==> src/rtl/resource_arb_pkg.sv <==
`default_nettype none
// +--------------------------------------------------------------------------+
// | resource_arb_pkg: shared types and round-robin pick for resource_arbiter |
// | Revision: 1.0                                                            |
// +--------------------------------------------------------------------------+
package resource_arb_pkg;

  localparam int c_MAX_REQ = 8;
  localparam int c_OWNER_W = $clog2(c_MAX_REQ);

  typedef enum logic [0:0] {
    IDLE  = 1'b0,
    GRANT = 1'b1
  } state_t;

  typedef struct packed {
    logic                 valid;
    logic [c_OWNER_W-1:0] owner;
  } tag_t;

  typedef struct packed {
    logic                 found;
    logic [c_OWNER_W-1:0] idx;
  } pick_t;

  // First set bit of req at or after ptr, wrapping within num requesters.
  function automatic pick_t rr_pick(input logic [c_MAX_REQ-1:0] req,
                                    input logic [c_OWNER_W-1:0] ptr,
                                    input int                   num);
    pick_t r;
    int    idx;
    r = '0;
    for (int k = c_MAX_REQ - 1; k >= 0; k--) begin
      idx = (int'(ptr) + k) % num;
      if (k < num && req[idx]) begin
        r.found = 1'b1;
        r.idx   = c_OWNER_W'(idx);
      end
    end
    return r;
  endfunction

endpackage
`default_nettype wire

==> src/rtl/resource_arbiter_tag_pipe.sv <==
`default_nettype none
// +--------------------------------------------------------------------------+
// | result_tag_pipe: owner tag shift register aligned to resource latency,   |
// | with per-requester flush kill on every stage including the head.         |
// | Revision: 1.0                                                            |
// +--------------------------------------------------------------------------+
module result_tag_pipe
  import resource_arb_pkg::*;
#(
  parameter int NUM_REQ = 4,
  parameter int DEPTH   = 2
) (
  input  logic                 clk,
  input  logic                 reset,
  input  logic                 push_valid,
  input  logic [c_OWNER_W-1:0] push_owner,
  input  logic [NUM_REQ-1:0]   flush,
  output tag_t                 head
);

  tag_t                 r_stage [DEPTH];
  logic [DEPTH-1:0]     w_kill;
  logic [c_MAX_REQ-1:0] w_flush;

  assign w_flush = c_MAX_REQ'(flush);

  always_comb begin
    w_kill = '0;
    for (int k = 0; k < DEPTH; k++) begin
      w_kill[k] = w_flush[r_stage[k].owner];
    end
  end

  always_ff @(posedge clk or negedge reset) begin
    if (!reset) begin
      for (int k = 0; k < DEPTH; k++) begin
        r_stage[k] <= '0;
      end
    end else begin
      r_stage[0] <= '{valid: push_valid, owner: push_owner};
      for (int k = 1; k < DEPTH; k++) begin
        r_stage[k].valid <= r_stage[k-1].valid & ~w_kill[k-1];
        r_stage[k].owner <= r_stage[k-1].owner;
      end
    end
  end

  // A flush arriving on the read cycle still suppresses the response.
  always_comb begin
    head       = r_stage[DEPTH-1];
    head.valid = r_stage[DEPTH-1].valid & ~w_kill[DEPTH-1];
  end

endmodule
`default_nettype wire

==> src/rtl/resource_arbiter.sv <==
`default_nettype none
// +--------------------------------------------------------------------------+
// | resource_arbiter: round-robin sharing of one fixed-latency resource with |
// | a hold limit, owner tagging and one-hot result routing.                  |
// | Revision: 1.0                                                            |
// +--------------------------------------------------------------------------+
module resource_arbiter
  import resource_arb_pkg::*;
#(
  parameter int NUM_REQ     = 4,
  parameter int DATA_W      = 32,
  parameter int RES_LATENCY = 2,
  parameter int MAX_HOLD    = 4
) (
  input  logic                      clk,
  input  logic                      reset,
  input  logic [NUM_REQ-1:0]        req,
  input  logic [NUM_REQ*DATA_W-1:0] req_data,
  input  logic [NUM_REQ-1:0]        flush,
  output logic [NUM_REQ-1:0]        grant,
  output logic [DATA_W-1:0]         res_in,
  output logic                      res_in_valid,
  input  logic [DATA_W-1:0]         res_out,
  output logic [DATA_W-1:0]         resp_data,
  output logic [NUM_REQ-1:0]        resp_valid
);

  localparam int                   c_HOLD_W   = $clog2(MAX_HOLD + 1);
  localparam logic [c_HOLD_W-1:0]  c_HOLD_MAX = c_HOLD_W'(MAX_HOLD);
  localparam logic [c_OWNER_W-1:0] c_LAST     = c_OWNER_W'(NUM_REQ - 1);

  state_t               r_state,  w_state_nxt;
  logic [NUM_REQ-1:0]   r_grant,  w_grant_nxt;
  logic [c_OWNER_W-1:0] r_owner,  w_owner_nxt;
  logic [c_OWNER_W-1:0] r_ptr,    w_ptr_nxt;
  logic [c_HOLD_W-1:0]  r_hold,   w_hold_nxt;
  logic [c_HOLD_W-1:0]  w_hold_inc;
  logic [c_OWNER_W-1:0] w_owner_plus;
  logic                 w_issue;
  logic                 w_release;
  pick_t                w_pick;
  tag_t                 w_head;

  assign w_issue      = (r_state == GRANT) && |(r_grant & req & ~flush);
  assign w_hold_inc   = (w_issue && r_hold != c_HOLD_MAX) ? r_hold + c_HOLD_W'(1) : r_hold;
  assign w_owner_plus = (r_owner == c_LAST) ? '0 : r_owner + c_OWNER_W'(1);

  // Hold limit counts the current beat, so the owner gets exactly MAX_HOLD beats.
  assign w_release = !(|(req & r_grant)) || (|(flush & r_grant)) ||
                     ((w_hold_inc == c_HOLD_MAX) && |(req & ~r_grant));

  always_ff @(posedge clk or negedge reset) begin
    if (!reset) begin
      r_state <= IDLE;
      r_grant <= '0;
      r_owner <= '0;
      r_ptr   <= '0;
      r_hold  <= '0;
    end else begin
      r_state <= w_state_nxt;
      r_grant <= w_grant_nxt;
      r_owner <= w_owner_nxt;
      r_ptr   <= w_ptr_nxt;
      r_hold  <= w_hold_nxt;
    end
  end

  always_comb begin
    w_state_nxt = r_state;
    w_grant_nxt = r_grant;
    w_owner_nxt = r_owner;
    w_ptr_nxt   = r_ptr;
    w_hold_nxt  = r_hold;
    w_pick      = rr_pick(c_MAX_REQ'(req), r_ptr, NUM_REQ);
    case (r_state)
      IDLE: begin
        if (w_pick.found) begin
          w_state_nxt = GRANT;
          w_owner_nxt = w_pick.idx;
          w_grant_nxt = NUM_REQ'(1) << w_pick.idx;
          w_hold_nxt  = '0;
        end
      end
      GRANT: begin
        w_hold_nxt = w_hold_inc;
        if (w_release) begin
          // Hand over in the same cycle so there is no bubble between owners.
          w_ptr_nxt  = w_owner_plus;
          w_hold_nxt = '0;
          w_pick     = rr_pick(c_MAX_REQ'(req & ~r_grant), w_owner_plus, NUM_REQ);
          if (w_pick.found) begin
            w_owner_nxt = w_pick.idx;
            w_grant_nxt = NUM_REQ'(1) << w_pick.idx;
          end else begin
            w_state_nxt = IDLE;
            w_grant_nxt = '0;
          end
        end
      end
      default: begin
        w_state_nxt = IDLE;
        w_grant_nxt = '0;
      end
    endcase
  end

  always_comb begin
    res_in = '0;
    if (w_issue) begin
      for (int i = 0; i < NUM_REQ; i++) begin
        if (r_grant[i]) res_in = req_data[i*DATA_W +: DATA_W];
      end
    end
  end

  assign res_in_valid = w_issue;
  assign grant        = r_grant;

  result_tag_pipe #(
    .NUM_REQ (NUM_REQ),
    .DEPTH   (RES_LATENCY)
  ) u_tag_pipe (
    .clk        (clk),
    .reset      (reset),
    .push_valid (w_issue),
    .push_owner (r_owner),
    .flush      (flush),
    .head       (w_head)
  );

  always_ff @(posedge clk or negedge reset) begin
    if (!reset) begin
      resp_valid <= '0;
      resp_data  <= '0;
    end else begin
      resp_valid <= '0;
      if (w_head.valid) begin
        resp_valid <= NUM_REQ'(1) << w_head.owner;
        resp_data  <= res_out;
      end
    end
  end

endmodule
`default_nettype wire

==> config.mk <==
export PLATFORM = asap7
export DESIGN_NAME = resource_arbiter
export DESIGN_NICKNAME = d
export VERILOG_FILES = /design/src/rtl/resource_arb_pkg.sv /design/src/rtl/resource_arbiter_tag_pipe.sv /design/src/rtl/resource_arbiter.sv
export SDC_FILE = /design/constraint.sdc
export NUM_CORES = 1
export LEC_CHECK = 0
export BUFFER_PORTS_ARGS = -buffer_cell BUFx2_ASAP7_75t_R
export CAP_MARGIN = 20
export CORE_ASPECT_RATIO = 2
export CORE_UTILIZATION = 48
export CORNER = TC
export CTS_BUF_LIST = BUFx2_ASAP7_75t_R
export DETAILED_ROUTE_END_ITERATION = 6
export PLACE_DENSITY = 0.84
export SLEW_MARGIN = 40
export SYNTH_ARGS = -nofsm -noshare
export SYNTH_HDL_FRONTEND = slang
export SYNTH_HIERARCHICAL = 1
export SYNTH_MINIMUM_KEEP_SIZE = 0
export SYNTH_SLANG_ARGS = --single-unit
==> constraint.sdc <==
# times in ps, capacitances in fF
create_clock -name clk -period 430 [get_ports clk]
set_clock_uncertainty 20 [all_clocks]
set_input_delay 0 -clock clk [delete_from_list [all_inputs] [get_ports clk]]
set_output_delay 0 -clock clk [all_outputs]
set_load 2 [all_outputs]
Word level (Yosys, flattened, before mapping)
Cells that the tools add are included.
{"block": "classes", "addsub": 8, "magnitude_cmp": 10, "n_eq_ne": 6, "shifts": 3, "n_mux": 59, "bitwise_logic": 19, "n_reduce_logical": 19}
{"operator": "$mux W32", "n": 5}
{"operator": "$mux W4", "n": 14}
{"operator": "$lt A3 B5 Y1 const B", "n": 6}
{"operator": "$bmux W1 S3", "n": 8}
{"operator": "$mux W1", "n": 19}
{"operator": "$mux W3", "n": 6}
{"operator": "$and A4 B4 Y4", "n": 4}
{"operator": "$reduce_or A4 Y1", "n": 4}
{"operator": "$pmux W3 S2", "n": 2}
{"operator": "$reduce_or A2 Y1", "n": 6}
{"operator": "$shl A1 B3 Y4 const A", "n": 3}
{"operator": "$add A2 B2 Y2 const B", "n": 4}
{"operator": "$and A4 B8 Y8", "n": 1}
{"operator": "$lt A2 B4 Y1 const B", "n": 2}
{"operator": "$lt A3 B4 Y1 const B", "n": 2}
{"operator": "$not A4 Y4", "n": 2}
{"operator": "$not A4 Y8", "n": 1}
{"operator": "$pmux W4 S2", "n": 1}
{"operator": "$add A2 B1 Y2 const B", "n": 3}
{"operator": "$and A1 B1 Y1 const A", "n": 6}
{"operator": "$bmux W1 S2", "n": 2}
{"operator": "$ne A2 B1 Y1 const B", "n": 2}
{"operator": "$reduce_and A2 Y1", "n": 2}
{"operator": "$add A3 B1 Y3 const B", "n": 1}
{"operator": "other kinds (12)", "n": 18}
{"block": "word_totals", "ff_bits": 57, "elab_cells": 135}

Logic depth before layout (Yosys ltp)
Gate-level depths: netlist of the first run.
{"block": "logic_depth", "ltp_word": 18, "mapped_depth": 10}

Modules after synthesis
The synthesis of the first run kept the hierarchy.
{"mod": "resource_arbiter", "instances": 1, "cells_each": 414, "area_per_inst_um2": 52.342, "seq_area_each_um2": 18.196}
{"mod": "result_tag_pipe", "instances": 1, "cells_each": 32, "area_per_inst_um2": 5.074, "seq_area_each_um2": 3.033}

Worst setup path before layout of the first run
Ideal clock, no wire load.
{"block": "synth_timing", "kind": "register to register", "from": "reg r_grant[0], in the netlist grant[0]", "to": "reg r_grant[0], in the netlist grant[0]", "setup_time_ps": 18.8, "arrival_ps": 292.1, "required_time_ps": 391.2, "setup_slack_ps": 99.1, "stages_incl_launch_ff": 10, "path_buffers": 2, "synth_period_minus_slack_ps": 330.9, "path_cell_list": "DFFASRHQNx1 -> INVx2 -> AO22x1 -> OA211x2 -> OA211x2 -> BUFx6f -> AO21x1 -> BUFx6f -> NAND2x1 -> OA21x2"}
{"block": "synth_via", "elab_chain_len": 15}
{"element": "from (decl)", "line_no": "resource_arbiter.sv:33", "source": "logic [NUM_REQ-1:0] r_grant, w_grant_nxt;"}
{"element": "from (signal assigned)", "line_no": "resource_arbiter.sv:61", "source": "r_grant <= w_grant_nxt;"}
{"element": "$not A4 Y8", "line_no": "resource_arbiter.sv:90", "source": "w_pick = rr_pick(c_MAX_REQ'(req & ~r_grant), w_owner_plus, NUM_REQ);"}
{"element": "$and A4 B8 Y8", "line_no": "resource_arbiter.sv:90"}
{"element": "$bmux W1 S3", "line_no": "resource_arb_pkg.sv:35", "source": "if (k < num && req[idx]) begin"}
{"element": "$mux W1 (implied by the code) (2 in a row)", "line_no": "resource_arb_pkg.sv:35"}
{"element": "$mux W4 (4 in a row)", "line_no": "resource_arb_pkg.sv:35"}
{"element": "$mux W4", "line_no": "resource_arbiter.sv:86", "source": "if (w_release) begin"}
{"element": "$mux W4", "line_no": "resource_arbiter.sv:75", "source": "case (r_state)"}
{"element": "$shl A1 B3 Y4", "line_no": "resource_arbiter.sv:93", "source": "w_grant_nxt = NUM_REQ'(1) << w_pick.idx;"}
{"element": "$mux W4", "line_no": "resource_arbiter.sv:91", "source": "if (w_pick.found) begin"}
{"element": "$mux W4", "line_no": "resource_arbiter.sv:86"}
{"element": "$pmux W4 S2", "line_no": "resource_arbiter.sv:75"}
Several ways; a longest one is shown, not always the timed one. The select of a mux whose other input is x is not followed.
A chain may end at the register's enable or synchronous reset.

Final worst setup path of the first run
{"block": "layout_timing", "from": "reg r_grant[0], in the netlist grant[0]", "to": "out res_in[10]"}
{"block": "layout_via", "elab_chain_len": 5}
{"element": "$mux W32 / $and A4 B4 Y4 (equally long branches) (2 in a row)", "line_no": "resource_arbiter.sv:111, resource_arbiter.sv:44"}
{"element": "$mux W32 / $reduce_or A4 Y1 (equally long branches)", "line_no": "resource_arbiter.sv:111, resource_arbiter.sv:44"}
{"element": "$mux W32 / $logic_and A1 B1 Y1 (equally long branches)", "line_no": "resource_arbiter.sv:111, resource_arbiter.sv:44"}
{"element": "$mux W32 *", "line_no": "resource_arbiter.sv:109", "source": "if (w_issue) begin"}
{"element": "to (decl)", "line_no": "resource_arbiter.sv:21", "source": "output logic [DATA_W-1:0] res_in,"}
Mark *: on every way between the ends. The rest lies on a longest branch, timed or not.

==> impl_summary.log, run 1 <==
INFO  metric worst_slew_pin_slew = 170 ps
INFO  metric grtUsagem4 = 5.72%
INFO  metric number_of_routed_nets_with_antenna_violations = 0
INFO  metric worst-endpoint-arrival = 382 ps
INFO  metric fin_cells = 988
INFO  metric detailedPlace.worstSlack = 76.1 ps
INFO  metric r2r_cells = 6
INFO  metric critical_path_class = reg2out
INFO  metric start_kind = flop
INFO  metric layout.cells.most_common = BUFx2_ASAP7_75t_R
INFO  metric global_route_wire_length_before_repair = 2.94 mm
INFO  metric netlist_top_cells_area = DFFASRHQNx1_ASAP7_75t_R 37%, AND2x2_ASAP7_75t_R 11%, AO21x1_ASAP7_75t_R 11%
INFO  metric m2_usage = 21.9%
INFO  metric max_freq = 2490 MHz
INFO  metric synth_sequential_area_ratio = 37.0%
INFO  metric drv_slew = 0
INFO  metric syn_avg_cell_area = 0.129 um2
INFO  metric start_util = 49.5%
INFO  metric io_pins = 243
INFO  metric die_y = 17.5 um
INFO  metric wl_per_cell = 1.91 um
INFO  metric setup-tns-final = 0 ps
INFO  metric hpwlAfterDp = 1.32 mm
INFO  metric finalWirelength = 1.88 mm
INFO  metric first_pass_iters = 4
INFO  metric drive_above_1_share = 63.1%
INFO  metric max_slew_margin = 46.8%
INFO  metric core = 116 um2
INFO  metric post_synth_top_area_share = 37.0%
INFO  metric die_width = 9.73 um
INFO  metric vias = 6305
INFO  metric grt-ovfl-total = 0
INFO  metric post_synthesis_instance_area = 57.4 um2
INFO  metric cts_made_buffers = 5
INFO  metric timing.rr.start = grant[3]$_DFFE_PN0P_
INFO  metric route.detailed.drc = 0
INFO  metric worst_hold_check_path_type = in2async
INFO  metric via_count_of_the_first_global_routing_pass = 6452
INFO  metric timing.critical_path.fanout_max = 32
INFO  metric layout_worst_path_cycle_share = 93.6%
INFO  metric clockRootBuffer = BUFx2_ASAP7_75t_R
INFO  metric cts.reportedPaths.clkPinSlew = 51 ps
INFO  metric ys_warn_count = 33
INFO  metric final_cell_mix = 401 x BUFx2_ASAP7_75t_R, 73 x AND2x2_ASAP7_75t_R, 73 x AO21x1_ASAP7_75t_R, 56 x DFFASRHQNx1_ASAP7_75t_R, 56 x TIEHIx1_ASAP7_75t_R
INFO  metric detail_route.iter0.violations = 178
INFO  metric grt_max_degree = 57
INFO  metric finalHoldViolCount = 0
INFO  metric cp_data_required_time = 410 ps
INFO  metric pwr_density_cell = 13900 nW/um2
INFO  metric cts_num_sinks = 56
INFO  metric crit_path_end_kind = output port
INFO  metric r2r_setup_slack = 66 ps
INFO  metric setup_ws = 27.6 ps
INFO  metric synth_area_leader_cell = DFFASRHQNx1_ASAP7_75t_R
INFO  metric run_status = finished, final reports clean
INFO  metric cts-htree-levels = 2
INFO  metric grt-busiest-layer = M3
INFO  metric max-clock-path-buffers = 2
INFO  metric period_minus_slack = 402 ps
INFO  metric clock_latency_late_sink = 62 ps
INFO  metric worst_ir_drop_vdd = 3.64 mV
INFO  metric drv.max_cap_violation_count = 0
INFO  metric routed_via_density = 6.38
INFO  metric row_count = 56
INFO  metric number_of_fillers_in_the_final_layout = 546
INFO  metric tritoncts = done
INFO  metric antenna_cells_inserted = 0
INFO  metric area_growth = 57.1%
INFO  metric num-nets-final = 1045
INFO  metric r2r_end = r_hold[1]$_DFFE_PN0P_
INFO  metric leakagePower = 69.0 nW
INFO  metric synthDistinctLibCells = 32
INFO  metric gp_congestion = 0.595
INFO  metric grt_setup_unrepaired = false
INFO  metric die_area = 170 um2
INFO  metric port-buffer-count = 242
INFO  metric gr-usage-all-layers = 13.2%
INFO  metric grt_use_m3 = 29.7%
INFO  metric ys_seq_elements = 56
INFO  metric instance_count_of_the_mapped_netlist = 446
INFO  metric finalSetupViolations = 0
INFO  metric dpl.cell_count = 825
==> layout make-up <==
type                    instances  area, um2  share of cell area (%)
clock inverters                 2      0.190                   0.210
flip-flops and latches         56       21.2                    23.5
multi-input cells             286       29.9                    33.2
tie cells                      57       2.49                    2.76
repair buffers                405       29.7                    32.9
well taps                     112       3.27                    3.62
clock buffers                   6      0.437                   0.485
inverters                      64       2.97                    3.30
==> cell families after synthesis <==
logic type | synth area share [%]
AO/OA/AOI/OAI | 36.1
XOR/XNOR | 0.559
buffers and inverters | 10.7
flip-flops | 37.0
other | 0.229
AND/OR/NAND/NOR | 15.5
==> per-stage QoR <==
step	total power, mW	cell area (um2)	hold slack, ps	util (%)
after global routing	1.30	90.2	2.52	77.8
after floorplan	0.921	59.8	-41.2	-
final	1.25	90.2	0.847	77.8
after CTS	1.24	90.1	1.07	77.7
after global placement	1.06	78.2	7.15	67.5
after detailed placement	1.07	78.3	7.62	67.5
==> metal layers <==
metal / vias to the layer above / wire length, um / part of all wire (%)
M5: 0 / 171 / 9.1
M2: 3116 / 477 / 25
M3: 657 / 953 / 51
M7: - / 0 / 0
M6: 0 / 0 / 0
M1: 2373 / - / -
M4: 159 / 280 / 15
==> worst max-delay path: stages, from the launching register on <==
cell and delay [ps]:
DFFASRHQNx1_ASAP7_75t_R 91, INVx2_ASAP7_75t_R 21, AND2x2_ASAP7_75t_R 58, AO221x1_ASAP7_75t_R 46
OA211x2_ASAP7_75t_R 36, AO21x1_ASAP7_75t_R 22, AND2x2_ASAP7_75t_R 19, BUFx2_ASAP7_75t_R 21
==> where the power goes <==
group	internal (mW)	switching [mW]
combinational	0.487	0.408
clock	0.0170	0.0501
sequential	0.243	0.0491
==> how the worst max path moves through the flow <==
stage,cells past startpoint,startpoint,endpoint,slack (ps)
final,7,grant[0]$_DFFE_PN0P_,res_in[10],28
after global routing,7,grant[0]$_DFFE_PN0P_,res_in[7],15
after CTS,7,grant[0]$_DFFE_PN0P_,res_in[10],29
after detailed placement,6,grant[3]$_DFFE_PN0P_,r_hold[1]$_DFFE_PN0P_,76
after global placement,6,grant[3]$_DFFE_PN0P_,r_hold[1]$_DFFE_PN0P_,83
after floorplan,9,grant[0]$_DFFE_PN0P_,grant[0]$_DFFE_PN0P_,99
==> flip-flops by register name, summed over array words and instances (netlist names), 2 cells and up <==
| name | cells |
|---|---|
| r_owner | 2 |
| u_tag_pipe/r_stage | 5 |
| resp_data | 32 |
| r_hold | 3 |
| r_ptr | 2 |
| resp_valid | 4 |
| u_tag_pipe/head | 3 |
| grant | 4 |
==> timing repair <==
item | 4_1_cts | 5_1_grt
setup buffers | 0 | 0
endpoints found under the hold margin | 100 | 56
resized for setup | 0 | 0
hold buffers | 154 | 1
setup endpoints to repair | 0 | 0
==> synthesized netlist by cell type, drive strengths merged <==
library cell / instances
AND2: 73
AO21: 73
INV: 64
DFFASRHQN: 56
BUF: 37
AO221: 36
OA211: 35
NAND2: 14
OA21: 14
AO32: 7
AO22: 6
AND3: 3
AND4: 3
AOI21: 3
NOR2: 3
OAI21: 3
AOI221: 2
AOI22: 2
OA33: 2
TIEHI: 2
XNOR2: 2
AO211: 1
NAND3: 1
OR2: 1
OR4: 1
OR5: 1
TIELO: 1
Note: power is estimated with default switching activity, not from simulation.
==> run 2: changes to the inputs <==
--- a/config.mk
+++ b/config.mk
@@ -7,7 +7,7 @@
 export LEC_CHECK = 0
 export BUFFER_PORTS_ARGS = -buffer_cell BUFx2_ASAP7_75t_R
 export CAP_MARGIN = 20
-export CORE_ASPECT_RATIO = 2
+export CORE_ASPECT_RATIO = 0.5
 export CORE_UTILIZATION = 48
 export CORNER = TC
 export CTS_BUF_LIST = BUFx2_ASAP7_75t_R
==> run 2 against run 1 <==
  * Via count about the same
  * Non-clock buffer count grew 4
  * Largest power group unchanged
  * Cell count decreased by 5.3%
  * Core utilization is 1.0 points lower
==> impl_summary.log, run 2 (same netlist as run 1, synthesis figures left out) <==
INFO  metric cts_num_sinks = 56 (unchanged)
INFO  metric gp_congestion = 0.591 (-0.74%)
INFO  metric via_count_of_the_first_global_routing_pass = 6110 (-5.3%)
INFO  metric vias = 6310 (+0.079%)
INFO  metric max_slew_margin = 63.8% (+17 points)
INFO  metric number_of_routed_nets_with_antenna_violations = 0 (unchanged)
INFO  metric leakagePower = 70.1 nW (+1.7%)
INFO  metric antenna_cells_inserted = 0 (unchanged)
INFO  metric max_freq = 2480 MHz (-0.12%)
INFO  metric drv_slew = 0 (unchanged)
INFO  metric path_delay_family = compound AO/OA/AOI/OAI gates
INFO  metric num-nets-final = 1049 (+0.38%)
INFO  metric finalHoldViolCount = 0 (unchanged)
INFO  metric setup_ws = 27.2 ps (-0.465 ps)
INFO  metric cts_made_buffers = 5 (unchanged)
INFO  metric critical_path_buf_inv_count = 2 (unchanged)
INFO  metric m2Wirelength = 505 um (+5.9%)
INFO  metric setup-tns-final = 0 ps (unchanged)
INFO  metric grt_setup_unrepaired = false
INFO  metric crit_path_end_kind = output port
INFO  metric die_y = 9.73 um (-44%)
INFO  metric io_pins = 243 (unchanged)
INFO  metric worst_hold_check_path_type = in2reg
INFO  metric run_status = finished, final reports clean
INFO  metric cts-htree-levels = 2 (unchanged)
INFO  metric detail_route.iter0.violations = 230 (+29%)
INFO  metric row_count = 28 (-50%)
INFO  metric gr-usage-all-layers = 12.6% (-0.59 points)
INFO  metric final_cell_mix = 403 x BUFx2_ASAP7_75t_R, 73 x AND2x2_ASAP7_75t_R, 73 x AO21x1_ASAP7_75t_R, 56 x DFFASRHQNx1_ASAP7_75t_R, 56 x TIEHIx1_ASAP7_75t_R
INFO  metric critical_path_class = reg2out
INFO  metric fin_total_pwr = 1.25 mW (-0.41%)
INFO  metric finalWirelength = 1.83 mm (-2.8%)
INFO  metric start_util = 49.3% (-0.17 points)
INFO  metric route.detailed.drc = 0 (unchanged)
INFO  metric worst_ir_drop_vdd = 5.12 mV (+41%)
INFO  metric largest_register_ff_count = 32 (unchanged)
INFO  metric cp_slowest_cell = DFFASRHQNx1_ASAP7_75t_R
INFO  metric tritoncts = done
INFO  metric start_kind = flop
INFO  metric max_flop_register = resp_data
INFO  metric port-buffer-count = 242 (unchanged)
INFO  metric wl_per_cell = 1.96 um (+2.6%)
INFO  metric finalSetupViolations = 0 (unchanged)
INFO  metric drv.max_cap_violation_count = 0 (unchanged)
INFO  metric detailedPlace.worstSlack = 55.7 ps (-20.4 ps)
INFO  metric area_growth = 55.6%
INFO  metric clockRootBuffer = BUFx2_ASAP7_75t_R
INFO  metric cts.reportedPaths.clkPinSlew = 51 ps (about the same)
INFO  metric wl_m3 = 849 um (-11%)
INFO  metric first_pass_iters = 4 (unchanged)
INFO  metric period_minus_slack = 403 ps (+0.465 ps)
INFO  metric max-clock-path-buffers = 2 (unchanged)
INFO  metric drive_above_1_share = 63.3% (+0.17 points)
INFO  metric global_route_wire_length_before_repair = 2.81 mm (-4.4%)
INFO  metric crit_path_cell_trace = INVx2 -> AND2x2 -> AO221x1 -> OA211x2 -> AO21x1 -> AND2x2 -> BUFx2
INFO  metric fin_worst_hold_slack = 4.43 ps (+3.59 ps)
INFO  metric die_area = 170 um2 (about the same)
INFO  metric clock_latency_late_sink = 62 ps (about the same)
INFO  metric dr_wl_m4 = 320 um (+14%)
INFO  metric core = 116 um2 (+0.35%)
INFO  metric critPathMaxStageDelay = 90 ps (about the same)
INFO  metric die_width = 17.5 um (+79%)
INFO  metric grt-ovfl-total = 0 (unchanged)
INFO  metric number_of_fillers_in_the_final_layout = 581 (+6.4%)
INFO  metric largest_registers = resp_data (32), u_tag_pipe/r_stage (5)
INFO  metric grt_max_degree = 57 (unchanged)
INFO  metric timing.critical_path.mode_cell = AND2x2_ASAP7_75t_R
INFO  metric cp_data_required_time = 410 ps (about the same)
INFO  metric timing.critical_path.fanout_max = 32 (unchanged)
INFO  metric maxUsedRoutingLayer = M5
INFO  metric worst_slew_pin_slew = 116 ps (-54.5 ps)
INFO  metric routed_via_density = 6.74 (+5.6%)
INFO  metric layout.cells.most_common = BUFx2_ASAP7_75t_R
INFO  metric layout_worst_path_cycle_share = 93.7% (+0.11 points)
INFO  metric post-cts-setup-buffer-count = 0 (unchanged)
INFO  metric hpwlAfterDp = 1.24 mm (-5.8%)
INFO  metric ctsResizeCount = 0 (unchanged)
INFO  metric worst-endpoint-arrival = 383 ps (about the same)
INFO  metric pwr_density_cell = 14000 nW/um2 (+0.54%)
[run 2: cell types whose count changed in the layout (fill, tap and decap cells not counted), sizes merged]
| cell | before | now |
|---|---|---|
| BUF | 411 | 415 |
[run 2: worst reg2reg max path, stage by stage, from the launching register on]
cell                     delay [ps]
DFFASRHQNx1_ASAP7_75t_R         105
AO22x1_ASAP7_75t_R               46
AO221x2_ASAP7_75t_R              46
NAND3x1_ASAP7_75t_R              20
OA211x2_ASAP7_75t_R              42
AO21x1_ASAP7_75t_R               56
OA21x2_ASAP7_75t_R               39
[run 2: final timing paths]
check	startpoint	end	slack [ps]	cells after the start
hold / removal	flush[1]	u_tag_pipe/r_stage[3]$_DFF_PN0_	4	6
min in group asynchronous	reset	grant[3]$_DFFE_PN0P_	10	8
setup reg to reg	grant[3]$_DFFE_PN0P_	grant[0]$_DFFE_PN0P_	47	6
setup / recovery	grant[0]$_DFFE_PN0P_	res_in[8]	27	7
max in group asynchronous	reset	resp_data[10]$_DFFE_PN0P_	292	10
hold reg to reg	u_tag_pipe/r_stage[5]$_DFF_PN0_	u_tag_pipe/head[1]$_DFF_PN0_	25	1
[run 2: area by class of cell]
class	instances	area [um2]	share of cell area, %
multi-input combinational	286	29.9	33.5
timing repair buffer	409	30.5	34.1
clock inverter	2	0.190	0.212
inverter	64	2.97	3.33
clock buffer	6	0.437	0.490
sequential	56	21.2	23.8
tie	57	2.49	2.79
tap	56	1.63	1.83
[run 2: repair_timing]
action	in CTS	in global routing
hold buffers	153	4
hold endpoints to repair	98	27
setup endpoints to repair	0	0
[run 2: power by group]
group / switching [mW] / leakage, nW / internal [mW]
clock: 0.0502 / 0.639 / 0.0170
combinational: 0.399 / 60.0 / 0.487
sequential: 0.0520 / 9.51 / 0.243
[run 2: metal layers]
metal / vias to the layer above / GRT usage, %
M1: 2381 / -
M2: 3106 / 23.6
M3: 662 / 25.3
M4: 161 / 6.72
M5: 0 / 6.43
M6: 0 / 0
M7: - / 0
[run 2: metrics by stage]
stage / util [%] / cells / area (um2)
floorplan: - / 500 / 59.8
global placement: 65.8 / 769 / 76.6
detailed placement: 65.9 / 769 / 76.6
CTS: 76.0 / 930 / 88.4
global route: 76.8 / 936 / 89.3
finish: 76.8 / 936 / 89.3
==> run 3: changes to the inputs <==
--- a/config.mk
+++ b/config.mk
@@ -7,7 +7,6 @@
 export LEC_CHECK = 0
 export BUFFER_PORTS_ARGS = -buffer_cell BUFx2_ASAP7_75t_R
 export CAP_MARGIN = 20
-export CORE_ASPECT_RATIO = 0.5
 export CORE_UTILIZATION = 48
 export CORNER = TC
 export CTS_BUF_LIST = BUFx2_ASAP7_75t_R
==> run 3 against run 2 <==
  * The flow now finishes with violations (negative hold slack)
  * Count of clock-buffer cells in the layout shrank 1
  * Clock power is 3.1% lower
  * Design area is 0.42% higher
  * Core utilization fell by 0.63 points
  * Critical path type unchanged
  * Sequential share of layout area down 0.10 points
  * Critical path depth did not move
  * Sequential power down 2%
  * Critical endpoint is now res_in[29]
  * Routed wire length up 0.33%
  * Total power grew 0.38%
  * First-iteration DRC count fell by 23%
  * Largest power group unchanged
  * Register-to-register slack worse by 11 ps
  * Non-clock buffer count fell by 1
  * Largest cell class is now multi-input combinational cells
==> impl_summary.log, run 3 (same netlist as run 1, synthesis figures left out) <==
INFO  metric start_kind = flop
INFO  metric die_area = 167 um2 (-1.6%)
INFO  metric hpwlAfterDp = 1.28 mm (+3.2%)
INFO  metric wl_per_cell = 1.92 um (-2.1%)
INFO  metric largest_registers = resp_data (32), u_tag_pipe/r_stage (5)
INFO  metric drv.max_cap_violation_count = 0 (unchanged)
INFO  metric io_pins = 243 (unchanged)
INFO  metric worst-endpoint-arrival = 385 ps (+3 ps)
INFO  metric worst_ir_drop_vdd = 7.41 mV (+45%)
INFO  metric cts-htree-levels = 2 (unchanged)
INFO  metric critical_path_class = reg2out
INFO  metric cts_made_buffers = 5 (unchanged)
INFO  metric worst_slew_pin_slew = 195 ps (+79.0 ps)
INFO  metric clockRootBuffer = BUFx2_ASAP7_75t_R
INFO  metric layout.cells.most_common = BUFx2_ASAP7_75t_R
INFO  metric cts.reportedPaths.clkPinSlew = 51 ps (about the same)
INFO  metric intPower = 0.749 mW (+0.29%)
INFO  metric max_freq = 2470 MHz (-0.64%)
INFO  metric vias = 6190 (-1.9%)
INFO  metric via_count_of_the_first_global_routing_pass = 6165 (+0.90%)
INFO  metric drv_slew = 0 (unchanged)
INFO  metric grt_setup_unrepaired = false
INFO  metric start_util = 48.7% (-0.61 points)
INFO  metric share_comb_of_total_power = 71.6% (+0.6 points)
INFO  metric first_pass_iters = 7 (+3)
INFO  metric fin_total_pwr = 1.25 mW (+0.38%)
INFO  metric worst_hold_check_path_type = in2async
INFO  metric dr_wl_m4 = 331 um (+3.4%)
INFO  metric row_count = 40 (+43%)
INFO  metric timing.critical_path.fanout_max = 32 (unchanged)
INFO  metric antenna_cells_inserted = 0 (unchanged)
INFO  metric max_slew_margin = 39.1% (-25 points)
INFO  metric finalWirelength = 1.84 mm (+0.33%)
INFO  metric pwr_density_cell = 14000 nW/um2 (about the same)
INFO  metric crit_path_end_kind = output port
INFO  metric die_y = 12.9 um (+33%)
INFO  metric area_growth = 56.3%
INFO  metric m2Wirelength = 506 um (+0.20%)
INFO  metric ctsResizeCount = 0 (unchanged)
INFO  metric grt_max_degree = 57 (unchanged)
INFO  metric power_frac_clock = 5.2% (-0.2 points)
INFO  metric tritoncts = done
INFO  metric max_flop_register = resp_data
INFO  metric gr-usage-all-layers = 13.2% (+0.60 points)
INFO  metric final_cell_mix = 400 x BUFx2_ASAP7_75t_R, 73 x AND2x2_ASAP7_75t_R, 73 x AO21x1_ASAP7_75t_R, 56 x DFFASRHQNx1_ASAP7_75t_R, 56 x TIEHIx1_ASAP7_75t_R
INFO  metric finalHoldViolCount = 5 (+5)
INFO  metric number_of_routed_nets_with_antenna_violations = 0 (unchanged)
INFO  metric detail_route.iter0.violations = 176 (-23%)
INFO  metric fin_worst_hold_slack = -6.16 ps (-10.6 ps)
INFO  metric gp_congestion = 0.586 (-0.76%)
INFO  metric route.detailed.drc = 0 (unchanged)
INFO  metric routed_via_density = 6.45 (-4.3%)
INFO  metric clock_latency_late_sink = 60 ps (-2 ps)
INFO  metric largest_register_ff_count = 32 (unchanged)
INFO  metric wl_m3 = 886 um (+4.4%)
INFO  metric failing_checks = negative hold slack
INFO  metric switching_share = 40.2% (+0.055 points)
INFO  metric drive_above_1_share = 63.3% (about the same)
INFO  metric num-nets-final = 1048 (-0.095%)
INFO  metric setup-tns-final = 0 ps (unchanged)
INFO  metric cts_num_sinks = 56 (unchanged)
INFO  metric leakagePower = 69.3 nW (-1.2%)
INFO  metric grt-ovfl-total = 0 (unchanged)
INFO  metric core = 118 um2 (+1.3%)
INFO  metric global_route_wire_length_before_repair = 2.89 mm (+2.7%)
INFO  metric run_status = complete, but fails checks
INFO  metric port-buffer-count = 242 (unchanged)
INFO  metric finalSetupViolations = 0 (unchanged)
INFO  metric die_width = 12.9 um (-26%)
INFO  metric period_minus_slack = 405 ps (+2.60 ps)
INFO  metric pwr-share-seq = 23.2% (-0.4 points)
INFO  metric layout_worst_path_cycle_share = 94.3% (+0.60 points)
INFO  metric max-clock-path-buffers = 2 (unchanged)
INFO  metric power_switching = 0.504 mW (+0.52%)
INFO  metric cp_data_required_time = 410 ps (about the same)
==> run 3: final cells by class <==
class                      instances  area, um2
sequential                        56       21.2
clock buffer                       5      0.365
multi-input combinational        286       29.9
fill                             548       28.1
tie                               57       2.49
inverter                          64       2.97
tap                               80       2.33
timing repair buffer             408       29.9
clock inverter                     3      0.467
==> run 3: final timing paths <==
kind / from / end / slack [ps] / depth (start not counted)
worst max-delay path: grant[0]$_DFFE_PN0P_ / res_in[29] / 25 / 7
worst max register to register: grant[3]$_DFFE_PN0P_ / grant[0]$_DFFE_PN0P_ / 36 / 7
max in group asynchronous: reset / r_ptr[1]$_DFFE_PN0P_ / 340 / 5
min in group clk: req[0] / r_state$_DFF_PN0_ / 5 / 4
worst min register to register: u_tag_pipe/r_stage[5]$_DFF_PN0_ / u_tag_pipe/head[1]$_DFF_PN0_ / 33 / 1
worst min-delay path: reset / resp_data[14]$_DFFE_PN0P_ / -6 / 5
==> run 3: through the flow <==
| stage | hold slack, ps | cells | utilization (%) | instance area, um2 | worst slack (ps) |
|---|---|---|---|---|---|
| floorplan | -41.2 | 500 | - | 59.8 | 99.1 |
| global placement | 7.25 | 796 | 65.8 | 77.6 | 54.7 |
| detailed placement | 7.50 | 796 | 65.9 | 77.6 | 48.6 |
| CTS | 2.56 | 958 | 76.1 | 89.6 | 30.8 |
| global route | 0.565 | 959 | 76.2 | 89.7 | 14.5 |
| finish | -6.16 | 959 | 76.2 | 89.7 | 24.6 |
==> run 3: power groups by stage <==
stage,Sequential (mW),Clock (mW),Combinational (mW)
6_report,0.290,0.0651,0.898
5_1_grt,0.294,0.0705,0.939
4_1_cts,0.287,0.0667,0.885
3_5_place_dp,0.293,0,0.780
3_3_place_gp,0.292,0,0.770
2_1_floorplan,0.282,0,0.639
==> run 3: worst max-delay path, cell delays in order, from the launching register on <==
cell                     delay [ps]
DFFASRHQNx1_ASAP7_75t_R          91
INVx2_ASAP7_75t_R                21
AND2x2_ASAP7_75t_R               55
AO221x1_ASAP7_75t_R              48
OA211x2_ASAP7_75t_R              37
AO21x1_ASAP7_75t_R               22
AND2x2_ASAP7_75t_R               19
BUFx2_ASAP7_75t_R                22
==> run 3: timing repair <==
item,CTS,global route
endpoints found under the setup margin,0,0
endpoints found under the hold margin,99,56
setup buffers,0,0
hold buffers,154,1
==> run 3: metal layers <==
metal / vias to the layer above / global-route usage (%) / share of wire (%)
M1: 2379 / - / -
M2: 3099 / 24.5 / 28
M3: 584 / 27.8 / 48
M4: 128 / 8.14 / 18
M5: 0 / 4.52 / 6.2
M6: 0 / 0 / 0
M7: - / 0 / 0
